### src/rtl/ddr_port_arbiter.sv
// ddr_port_arbiter: shares one AXI burst-request port between NUM_PORTS requesters.
// One burst is outstanding at a time. The owner rotates round-robin after each burst completes.
// Defining ARB_FIXED_PRIO_EN builds a fixed-priority variant in which the lowest requesting index wins.
module ddr_port_arbiter #(
    parameter int unsigned NUM_PORTS = 4,
    parameter int unsigned ADDR_W    = 30,
    parameter int unsigned LEN_W     = 8,
    parameter int unsigned IDX_W     = 2
) (
    input  logic                        clk,
    input  logic                        rst_n,
    input  logic [NUM_PORTS-1:0]        req,
    input  logic [NUM_PORTS*ADDR_W-1:0] req_addr,
    input  logic [NUM_PORTS*LEN_W-1:0]  req_len,
    output logic [NUM_PORTS-1:0]        gnt,
    output logic [NUM_PORTS-1:0]        done,
    output logic                        busy,
    output logic [IDX_W-1:0]            cur_port,
    output logic                        axi_start,
    output logic [ADDR_W-1:0]           axi_addr,
    output logic [LEN_W-1:0]            axi_len,
    input  logic                        axi_ready,
    input  logic                        axi_done
);

    localparam logic [IDX_W-1:0] LAST_PORT = IDX_W'(NUM_PORTS - 1);

    typedef enum logic {
        ST_IDLE = 1'b0,
        ST_BUSY = 1'b1
    } state_t;

    state_t              state;
    state_t              state_d;
    logic [IDX_W-1:0]    rr_ptr;
    logic [IDX_W-1:0]    rr_ptr_d;
    logic [IDX_W-1:0]    search_base;
    logic [IDX_W-1:0]    win_idx;
    logic                win_found;
    int unsigned         cand;
    logic [ADDR_W-1:0]   win_addr;
    logic [LEN_W-1:0]    win_len;
    logic [NUM_PORTS-1:0] gnt_d;
    logic [NUM_PORTS-1:0] done_d;
    logic                busy_d;
    logic [IDX_W-1:0]    cur_port_d;
    logic                axi_start_d;
    logic [ADDR_W-1:0]   axi_addr_d;
    logic [LEN_W-1:0]    axi_len_d;

`ifdef ARB_FIXED_PRIO_EN
    assign search_base = '0;
`else
    assign search_base = rr_ptr;
`endif

    // Winner search: first set req bit at or above search_base, wrapping at NUM_PORTS-1.
    always_comb begin
        win_found = 1'b0;
        win_idx   = '0;
        cand      = 0;
        for (int i = 0; i < int'(NUM_PORTS); i++) begin
            cand = (32'(search_base) + 32'(i)) % NUM_PORTS;
            if (!win_found && req[IDX_W'(cand)]) begin
                win_found = 1'b1;
                win_idx   = IDX_W'(cand);
            end
        end
    end

    // Extract the winner's address and length slices.
    always_comb begin
        win_addr = '0;
        win_len  = '0;
        for (int p = 0; p < int'(NUM_PORTS); p++) begin
            if (IDX_W'(p) == win_idx) begin
                win_addr = req_addr[p*ADDR_W +: ADDR_W];
                win_len  = req_len[p*LEN_W +: LEN_W];
            end
        end
    end

    // Next-state and next-output logic.
    always_comb begin
        state_d     = state;
        rr_ptr_d    = rr_ptr;
        gnt_d       = '0;
        done_d      = '0;
        axi_start_d = 1'b0;
        cur_port_d  = cur_port;
        axi_addr_d  = axi_addr;
        axi_len_d   = axi_len;
        case (state)
            ST_IDLE: begin
                if (win_found && axi_ready) begin
                    state_d         = ST_BUSY;
                    gnt_d[win_idx]  = 1'b1;
                    axi_start_d     = 1'b1;
                    cur_port_d      = win_idx;
                    axi_addr_d      = win_addr;
                    axi_len_d       = win_len;
                end
            end
            ST_BUSY: begin
                if (axi_done) begin
                    state_d          = ST_IDLE;
                    done_d[cur_port] = 1'b1;
`ifndef ARB_FIXED_PRIO_EN
                    rr_ptr_d = (cur_port == LAST_PORT) ? '0 : cur_port + IDX_W'(1);
`endif
                end
            end
            default: state_d = ST_IDLE;
        endcase
        busy_d = (state_d == ST_BUSY);
    end

    // State register.
    always_ff @(posedge clk or negedge rst_n) begin
        if (!rst_n) begin
            state  <= ST_IDLE;
            rr_ptr <= '0;
        end else begin
            state  <= state_d;
            rr_ptr <= rr_ptr_d;
        end
    end

    // Registered outputs.
    always_ff @(posedge clk or negedge rst_n) begin
        if (!rst_n) begin
            gnt       <= '0;
            done      <= '0;
            busy      <= 1'b0;
            cur_port  <= '0;
            axi_start <= 1'b0;
            axi_addr  <= '0;
            axi_len   <= '0;
        end else begin
            gnt       <= gnt_d;
            done      <= done_d;
            busy      <= busy_d;
            cur_port  <= cur_port_d;
            axi_start <= axi_start_d;
            axi_addr  <= axi_addr_d;
            axi_len   <= axi_len_d;
        end
    end

endmodule

### config.mk
export PLATFORM = ihp-sg13g2
export DESIGN_NAME = ddr_port_arbiter
export DESIGN_NICKNAME = d
export VERILOG_FILES = /design/src/rtl/ddr_port_arbiter.sv
export SDC_FILE = /design/constraint.sdc
export NUM_CORES = 1
export LEC_CHECK = 0
export BUFFER_PORTS_ARGS = -buffer_cell sg13g2_buf_4
export CAP_MARGIN = 15
export CELL_PAD_IN_SITES_DETAIL_PLACEMENT = 1
export CELL_PAD_IN_SITES_GLOBAL_PLACEMENT = 1
export CORE_MARGIN = 22
export CORE_UTILIZATION = 30
export DETAILED_ROUTE_END_ITERATION = 6
export PLACE_DENSITY_LB_ADDON = 0.15
export REMOVE_ABC_BUFFERS = 1
export SYNTH_ARGS = -nofsm -noshare
export SYNTH_HDL_FRONTEND = slang
export SYNTH_SLANG_ARGS = --single-unit
### constraint.sdc
create_clock -name clk -period 1.87 [get_ports clk]
set_input_delay 0.0935 -clock clk [delete_from_list [all_inputs] [get_ports clk]]
set_output_delay 0.0935 -clock clk [all_outputs]
set_load 0.02 [all_outputs]
==> results of run 1 <==
==> synthesized netlist by cell type, drive strengths merged <==
cell / number / area, um^2
nand2b: 3 / 27.22
and3: 1 / 12.70
nor3: 3 / 34.47
nor4: 27 / 293.9
buf: 64 / 596.9
a221oi: 29 / 420.9
nor2: 30 / 221.4
a21oi: 37 / 335.7
o21ai: 62 / 562.5
a22oi: 28 / 303.8
dfrbpq: 52 / 2547
xor2: 1 / 14.52
nor2b: 29 / 263.1
a21o: 11 / 139.7
nand3b: 39 / 495.3
or4: 1 / 14.52
mux2: 12 / 219.5
nand3: 57 / 517.1
and2: 2 / 18.14
nand2: 19 / 137.9
inv: 64 / 350.2
==> through the flow <==
stage          setup WS, ns  area (um^2)  cells  total power (W)
5_1_grt              0.1320        10820    813         0.005675
6_report             0.2994        10820    813         0.005318
3_3_place_gp         0.3448        10580    800         0.004619
3_5_place_dp         0.3236        10580    800         0.004690
2_1_floorplan       -0.5049         6931    507         0.003459
4_1_cts              0.3141        10820    813         0.005382
==> sequential cells by signal, indices dropped and copies added, names as in the netlist <==
| register | flops |
|---|---|
| axi_addr | 30 |
| axi_len | 8 |
| done | 4 |
| gnt | 4 |
| cur_port | 2 |
| rr_ptr | 2 |
| axi_start | 1 |
| busy | 1 |
==> final timing paths <==
check	start	end	slack [ns]	depth (start not counted)
max reg2reg	rr_ptr[1]	axi_addr[22]	0.30	9
max in group asynchronous	rst_n	done[3]	1.23	3
min	axi_done	busy	0.08	2
min in group asynchronous	rst_n	axi_addr[3]	0.14	1
max	rr_ptr[1]	axi_addr[22]	0.30	9
min reg2reg	axi_addr[0]	axi_addr[0]	0.30	2
==> area by class of cell <==
class	count	share of cell area (%)
Timing Repair Buffer	293	33.75
Clock inverter	4	0.2013
Clock buffer	9	1.963
Sequential cell	52	23.55
Multi-Input combinational cell	391	37.29
Inverter	64	3.238
==> worst register-to-register path: stages, from the launching register on <==
cell,delay [ns]
dfrbpq_1,0.21
buf_1,0.14
inv_1,0.12
buf_1,0.21
buf_1,0.20
buf_1,0.21
nand3_1,0.12
nand3_1,0.06
o21ai_1,0.07
a22oi_1,0.09
==> power by group through the flow <==
stage	combinational, W	sequential, W	clock [W]
2_1_floorplan	0.00107	0.00239	0
3_3_place_gp	0.00242	0.00220	0
3_5_place_dp	0.00248	0.00221	0
4_1_cts	0.00249	0.00220	0.000697
5_1_grt	0.00269	0.00223	0.000751
6_report	0.00246	0.00219	0.000671
==> per-layer routing <==
layer / up-vias / routed length, um / part of all wire [%]
Metal2: 2322 / 13950 / 52
Metal4: 4 / 547 / 2.0
Metal5: - / 9 / 0.033
Metal1: 2553 / - / -
Metal3: 78 / 12580 / 46
==> cell families after synthesis <==
logic type / count (synthesis) / share of synthesized area (%)
buffers and inverters: 128 / 12.58
AND/OR/NAND/NOR: 211 / 27.05
flip-flops: 52 / 33.84
XOR/XNOR: 1 / 0.1928
multiplexers: 12 / 2.917
AO/OA/AOI/OAI: 167 / 23.42
==> flow_metrics.py, run 1 <==
metrics = {
    "run_status": {
        "outcome": "completed",
    },
    "finish": {
        "multiInputGateArea_mm2": 0.004033,
        "syn_to_final_growth_pct": 43.67,
        "regArea_mm2": 0.002547,
        "fill_cells": 1769,
        "final_common_cell": "buf_4",
        "utilization_pct": 44.19,
        "fin_nets": 971,
        "final_cell_mix": "buf_4 (209), buf_1 (80), inv_1 (67), o21ai_1 (62), nand3_1 (57)",
        "antennaDiodeCount": 0,
        "drive_above_1_share_pct": 27.80,
    },
    "critical_path": {
        "crit_path_frequent_cell": "buf_1",
        "cp.required_ns": 1.92,
        "cp-start-kind": "register",
        "end_kind": "register",
        "path_max_fanout": 8,
        "crit_arrival_ns": 1.62,
        "path_buf_inv": 5,
        "crit_chain": "buf_1 > inv_1 > buf_1 > buf_1 > buf_1 > nand3_1 > nand3_1 > o21ai_1 > a22oi_1",
        "crit_family": "buffers and inverters",
        "critical_path_class": "register to register",
        "crit_slowest_cell": "dfrbpq_1",
        "cpPeakStageDelay_ns": 0.21,
    },
    "sta": {
        "hold_viol": 0,
        "period_share_pct": 83.99,
        "final.setup_skew_ns": 0.006330,
        "holdWs_ns": 0.08192,
        "min_period_ns": 1.571,
        "maxClockFrequency_mhz": 636.7,
        "rsz0062_at_grt": "false",
        "fin_setup_tns_ns": 0,
        "drv_fanout": 0,
        "slew-limit-headroom_pct": 79.21,
        "maxSlewViolCount": 0,
        "final-setup-viol-count": 0,
        "worst_pin_slew_ns": 0.5212,
    },
    "clocking": {
        "cts_sinks": 52,
        "clk_latency_ns": 0.18,
        "cts_tree": "done",
        "holdBufCountCts": 0,
        "numCtsBuffers": 9,
        "clock_path_buffers": 2,
        "clk_pin_slew_ns": 0.04,
        "cts-root-buf": "buf_8",
        "cts_htree_levels": 3,
        "postCtsSetupBuffers": 0,
        "cts-resized-gates": 0,
    },
    "logic_synthesis": {
        "synth_seq_cells": 52,
        "avgSynthCellArea_um2": 13.18,
        "yosysWarnings": 1,
        "yosysUniqueCellTypes": 28,
        "ys_seq_area_share_pct": 33.84,
        "synthCells": 571,
        "synthesis.area_mm2": 0.007528,
    },
    "route": {
        "antenna_left": 0,
        "drt_iter0_markers": 226,
        "drtPass1Iterations": 5,
        "vias_per_cell": 6.097,
        "drc_errors": 0,
        "vias": 4957,
        "wl_per_cell_um": 33.31,
        "drt-total-wl_um": 27080,
    },
    "global_route": {
        "antenna_found_initial": 0,
        "gr-usage-metal2_pct": 21.17,
        "grt_overflow_total": 0,
        "grtUsagemetal3_pct": 14.53,
        "grt_use_metal4_pct": 0,
        "first_global_vias": 5559,
        "gr-max-usage-layer": "Metal2",
        "grt.total_usage_pct": 8.747,
        "grt_pass1_wl_um": 40920,
        "grt_max_degree": 9,
    },
    "floorplan": {
        "num_tap_cells": 0,
        "io_pins": 210,
        "row_count": 41,
        "die_area_mm2": 0.04097,
        "fp.coreArea_mm2": 0.02447,
        "initial_core_util_pct": 30.76,
        "die_w_um": 202.4,
        "die_h_um": 202.4,
    },
    "placement": {
        "place_congestion": 0.5622,
        "portBuffers": 209,
        "dp_hpwl_um": 23080,
    },
    "power": {
        "seqPwrFrac_pct": 41.2,
        "p_leak_nw": 856.4,
        "intPower_w": 0.003531,
        "power_frac_comb_pct": 46.2,
        "clockPowerShare_pct": 12.6,
        "power_density_mw_per_mm2": 491.7,
        "switching_share_pct": 33.60,
        "ir_drop_uv": 4611,
        "power_switching_w": 0.001787,
    },
    "min_path": {
        "min_path_type": "input port to register",
    },
    "job": {
        "maxCapViolations": 0,
    },
}
Note: power is estimated with default switching activity, not from simulation.
==> run 2, diff against run 1 <==
==> constraint.sdc (replaced) <==
create_clock -name clk -period 1.3 [get_ports clk]
set_input_delay 0.065 -clock clk [delete_from_list [all_inputs] [get_ports clk]]
set_output_delay 0.065 -clock clk [all_outputs]
set_load 0.02 [all_outputs]
==> run 2 against run 1 <==
Net effect: core utilization rose by 2.4 points; final cell count up 4.6%; critical endpoint is now axi_addr[7]; die area did not move.
==> flow_metrics.py, run 2 (synthesis results as in run 1) <==
metrics = {
    "power": {
        "power_density_mw_per_mm2": 710.8,
        "intPower_w": 0.005436,
        "p_leak_nw": 823.3,
        "total_power_w": 0.008113,
        "clockPowerShare_pct": 11.9,
        "seqPwrFrac_pct": 39.1,
        "switching_share_pct": 32.99,
        "ir_drop_uv": 10770,
        "power_switching_w": 0.002677,
        "power_frac_comb_pct": 49.0,
    },
    "clocking": {
        "cts_sinks": 52,
        "cts-root-buf": "buf_8",
        "clock_path_buffers": 2,
        "clk_pin_slew_ns": 0.03,
        "cts_htree_levels": 3,
        "cts_tree": "done",
        "numCtsBuffers": 9,
        "clk_latency_ns": 0.18,
    },
    "floorplan": {
        "row_count": 41,
        "io_pins": 210,
        "die_w_um": 202.4,
        "initial_core_util_pct": 30.76,
        "fp.coreArea_mm2": 0.02447,
        "die_area_mm2": 0.04097,
        "die_h_um": 202.4,
        "num_tap_cells": 0,
    },
    "critical_path": {
        "critical_path_class": "register to register",
        "r2r_slack_ns": 0.02,
        "rr_startpoint": "rr_ptr[1]",
        "end_kind": "register",
        "path_max_fanout": 8,
        "r2r_end": "axi_addr[7]",
        "cp.required_ns": 1.35,
        "ff2ff_path_depth": 8,
        "crit_arrival_ns": 1.33,
        "cp-start-kind": "register",
    },
    "finish": {
        "largest_reg_flops": 30,
        "biggestRegsByFlops": "axi_addr: 30 flops, axi_len: 8 flops",
        "final_common_cell": "buf_4",
        "regArea_mm2": 0.002551,
        "fin_nets": 1008,
        "top_register": "axi_addr",
        "final_area_mm2": 0.01141,
        "multiInputGateArea_mm2": 0.004075,
        "fill_cells": 1771,
        "antennaDiodeCount": 0,
        "final_cell_mix": "buf_4 (216), buf_1 (68), inv_1 (66), o21ai_1 (62), nand3_1 (57)",
        "utilization_pct": 46.64,
        "syn_to_final_growth_pct": 51.63,
        "drive_above_1_share_pct": 33.29,
    },
    "sta": {
        "hold_viol": 0,
        "maxClockFrequency_mhz": 781.0,
        "final.setup_skew_ns": 0.004021,
        "fin_setup_tns_ns": 0,
        "maxSlewViolCount": 0,
        "min_period_ns": 1.280,
        "rsz0062_at_grt": "true",
        "drv_fanout": 0,
        "holdWs_ns": 0.06423,
        "final-setup-viol-count": 0,
        "slew-limit-headroom_pct": 90.10,
        "period_share_pct": 98.49,
        "worst_pin_slew_ns": 0.2482,
    },
    "global_route": {
        "grt_max_degree": 9,
        "grt_pass1_wl_um": 41570,
        "grt.total_usage_pct": 8.925,
        "antenna_found_initial": 0,
        "first_global_vias": 5492,
        "grt_overflow_total": 0,
    },
    "min_path": {
        "hold_start": "axi_done",
        "min_path_cells": 2,
        "min_path_type": "input port to register",
        "holdPathEnd": "busy",
    },
    "route": {
        "drt_iter0_markers": 229,
        "antenna_left": 0,
        "drc_errors": 0,
        "wl_per_cell_um": 33.18,
        "vias_per_cell": 6.058,
        "drtPass1Iterations": 4,
        "drt-total-wl_um": 28200,
        "vias": 5149,
    },
    "placement": {
        "dp_hpwl_um": 23630,
        "portBuffers": 209,
        "placed_cell_area_mm2": 0.01089,
        "place_congestion": 0.5751,
    },
    "run_status": {
        "outcome": "completed",
    },
    "job": {
        "maxCapViolations": 0,
    },
}
run 2: cell types whose count changed in the layout (fill, tap and decap cells not counted), moves of 3 or more:
cell    before  now
nor4_1      27   24
nor4_2       0    3
buf_1       80   68
buf_4      209  216
buf_2        4   37
buf_8        9   17
run 2: worst max path at each step:
stage,start,to,slack [ns],depth (start not counted)
CTS,rr_ptr[1],axi_addr[7],0.002,8
global placement,rr_ptr[1],axi_addr[13],-0.008,7
floorplan,busy,axi_addr[10],-1.07,6
finish,rr_ptr[1],axi_addr[7],0.02,8
detailed placement,rr_ptr[1],axi_addr[22],-0.06,7
global route,rr_ptr[1],axi_addr[11],-0.07,8
run 2: cell type report:
type                    count  area share (%)
multi-input cells         391           35.70
repair buffers            330           36.78
clock buffers               9           1.860
clock inverters             4          0.1907
flip-flops and latches     52           22.35
inverters                  64           3.116
run 2: critical path, cell delays in order (launching register included):
cell and delay [ns]:
dfrbpq_2 0.24, buf_8 0.10, and2_1 0.09, nand3_1 0.06
nand3b_1 0.16, buf_8 0.13, buf_16 0.08, a221oi_1 0.20
a22oi_1 0.10
run 2: power by group through the flow:
| stage | clock network [W] | logic, W | registers (W) |
|---|---|---|---|
| 6_report | 0.000962 | 0.00398 | 0.00318 |
| 4_1_cts | 0.000999 | 0.00382 | 0.00317 |
| 3_3_place_gp | 0 | 0.00366 | 0.00317 |
| 5_1_grt | 0.00106 | 0.00430 | 0.00323 |
| 3_5_place_dp | 0 | 0.00377 | 0.00318 |
| 2_1_floorplan | 0 | 0.00154 | 0.00344 |
run 2: what timing repair did:
| action | 4_1_cts | 5_1_grt |
|---|---|---|
| gates resized for setup | 10 | 39 |
| hold buffers | 0 | 0 |
| setup buffers | 5 | 7 |
| endpoints found under the setup margin | 26 | 32 |
| pin swaps | 3 | 18 |
run 2: layer usage:
layer,global-route usage [%],wire (um)
Metal5,0,0
Metal4,0.1822,829
Metal3,13.83,12240
Metal2,22.70,15130
run 2: through the flow:
stage	std cells	setup slack, ns
finish	850	0.01961
global route	850	-0.06573
CTS	845	0.001797
detailed placement	827	-0.06045
global placement	826	-0.008170
floorplan	507	-1.075
==> run 3, diff against run 2 <==
--- a/config.mk
+++ b/config.mk
@@ -10,7 +10,7 @@
 export CELL_PAD_IN_SITES_DETAIL_PLACEMENT = 1
 export CELL_PAD_IN_SITES_GLOBAL_PLACEMENT = 1
 export CORE_MARGIN = 22
-export CORE_UTILIZATION = 30
+export CORE_UTILIZATION = 33
 export DETAILED_ROUTE_END_ITERATION = 6
 export PLACE_DENSITY_LB_ADDON = 0.15
 export REMOVE_ABC_BUFFERS = 1
==> run 3 against run 2 <==
Net effect: largest power group unchanged; critical path depth shrank 1; sequential power is essentially flat; final cell count shrank 1.2%; fmax grew 2.3%; first-iteration DRC count grew 3.9%.
==> flow_metrics.py, run 3 (synthesis results as in run 1) <==
metrics = {
    "route": {
        "antenna_left": 0,
        "drc_errors": 0,
        "drt-total-wl_um": 27590,
        "drtPass1Iterations": 4,
        "vias": 5090,
        "vias_per_cell": 6.060,
        "wl_per_cell_um": 32.84,
        "drt_iter0_markers": 238,
    },
    "global_route": {
        "grt_max_degree": 9,
        "first_global_vias": 5565,
        "antenna_found_initial": 0,
        "grt_overflow_total": 0,
        "grt.total_usage_pct": 9.505,
        "grt_pass1_wl_um": 41210,
    },
    "power": {
        "power_density_mw_per_mm2": 712.8,
        "p_leak_nw": 685.1,
        "ir_drop_uv": 13830,
    },
    "floorplan": {
        "io_pins": 210,
        "initial_core_util_pct": 33.88,
        "fp.coreArea_mm2": 0.02222,
        "die_h_um": 195.0,
        "die_area_mm2": 0.03804,
        "num_tap_cells": 0,
        "die_w_um": 195.0,
        "row_count": 39,
    },
    "sta": {
        "holdWs_ns": 0.05252,
        "worst_pin_slew_ns": 0.2748,
        "maxClockFrequency_mhz": 798.9,
        "final.setup_skew_ns": 0.005734,
        "period_share_pct": 96.29,
        "setup_ws_ns": 0.04829,
        "drv_fanout": 0,
        "maxSlewViolCount": 0,
        "rsz0062_at_grt": "true",
        "final-setup-viol-count": 0,
        "slew-limit-headroom_pct": 89.04,
        "hold_viol": 0,
        "min_period_ns": 1.252,
    },
    "clocking": {
        "cts_sinks": 52,
        "clk_pin_slew_ns": 0.04,
        "cts-root-buf": "buf_8",
        "numCtsBuffers": 9,
        "cts_tree": "done",
        "clock_path_buffers": 2,
        "clk_latency_ns": 0.18,
        "cts_htree_levels": 3,
        "holdBufCountCts": 0,
    },
    "finish": {
        "top_register": "axi_addr",
        "antennaDiodeCount": 0,
        "drive_above_1_share_pct": 32.98,
        "syn_to_final_growth_pct": 49.58,
        "final_common_cell": "buf_4",
        "biggestRegsByFlops": "axi_addr: 30 flops, axi_len: 8 flops",
        "largest_reg_flops": 30,
        "utilization_pct": 50.68,
        "fin_nets": 998,
        "final_cell_mix": "buf_4 (212), inv_1 (66), o21ai_1 (62), buf_1 (61), nand3_1 (57)",
    },
    "job": {
        "maxCapViolations": 0,
    },
    "placement": {
        "portBuffers": 209,
        "dp_slack_ns": -0.1250,
        "place_congestion": 0.5983,
        "dp_hpwl_um": 23190,
    },
    "critical_path": {
        "end_kind": "register",
        "cp.required_ns": 1.35,
        "cp-start-kind": "register",
        "path_max_fanout": 8,
        "crit_arrival_ns": 1.30,
        "critical_path_class": "register to register",
        "ff2ff_path_depth": 7,
    },
    "min_path": {
        "min_path_cells": 2,
        "min_path_type": "input port to register",
    },
    "run_status": {
        "outcome": "completed",
    },
}
[run 3: where the power goes]
part	internal (W)	switching (W)	total, W
Sequential	0.00292	0.000254	0.00318
Clock	0.000520	0.000450	0.000971
Combinational	0.00190	0.00198	0.00388
Total	0.00534	0.00268	0.00803
[run 3: repair_timing]
item | 4_1_cts | 5_1_grt
setup buffers | 1 | 9
resized for setup | 9 | 28
pin swaps | 3 | 6
endpoints found under the setup margin | 37 | 38
endpoints found under the hold margin | 0 | 0
[run 3: critical path, stage by stage, from the launching register on]
cell      delay, ns
dfrbpq_2       0.22
mux2_2         0.17
nor2_2         0.04
buf_2          0.14
buf_2          0.14
nor4_1         0.21
o21ai_1        0.12
a22oi_1        0.08
[run 3: layer usage]
metal / up-vias / wire length, um / global-route usage [%]
Metal5: - / 0 / 0
Metal4: 0 / 850 / 0.04633
Metal3: 104 / 11850 / 14.46
Metal2: 2376 / 14890 / 24.69
Metal1: 2610 / - / -
[run 3: worst paths after layout]
kind | start | endpoint | slack, ns
max | rr_ptr[1] | axi_addr[25] | 0.05
max in group asynchronous | rst_n | busy | 0.78
min in group asynchronous | rst_n | axi_addr[24] | 0.11
min reg2reg | axi_addr[17] | axi_addr[17] | 0.30
max reg2reg | rr_ptr[1] | axi_addr[25] | 0.05
min | axi_done | busy | 0.05
[run 3: layout make-up]
type / count / area [um^2]
sequential: 52 / 2551
clock inverter: 4 / 21.77
multi-input combinational: 391 / 4042
fill: 1625 / 10960
timing repair buffer: 320 / 4070
inverter: 64 / 362.9
clock buffer: 9 / 212.3
[run 3: metrics by stage]
stage	instances	setup TNS, ns	cell area (um^2)	power [W]
2_1_floorplan	507	-39.08	6931	0.004976
4_1_cts	831	0	11070	0.007905
6_report	840	0	11260	0.008027
3_3_place_gp	817	-0.6549	10800	0.006754
3_5_place_dp	817	-2.198	10800	0.006883
5_1_grt	840	-0.02656	11260	0.008483
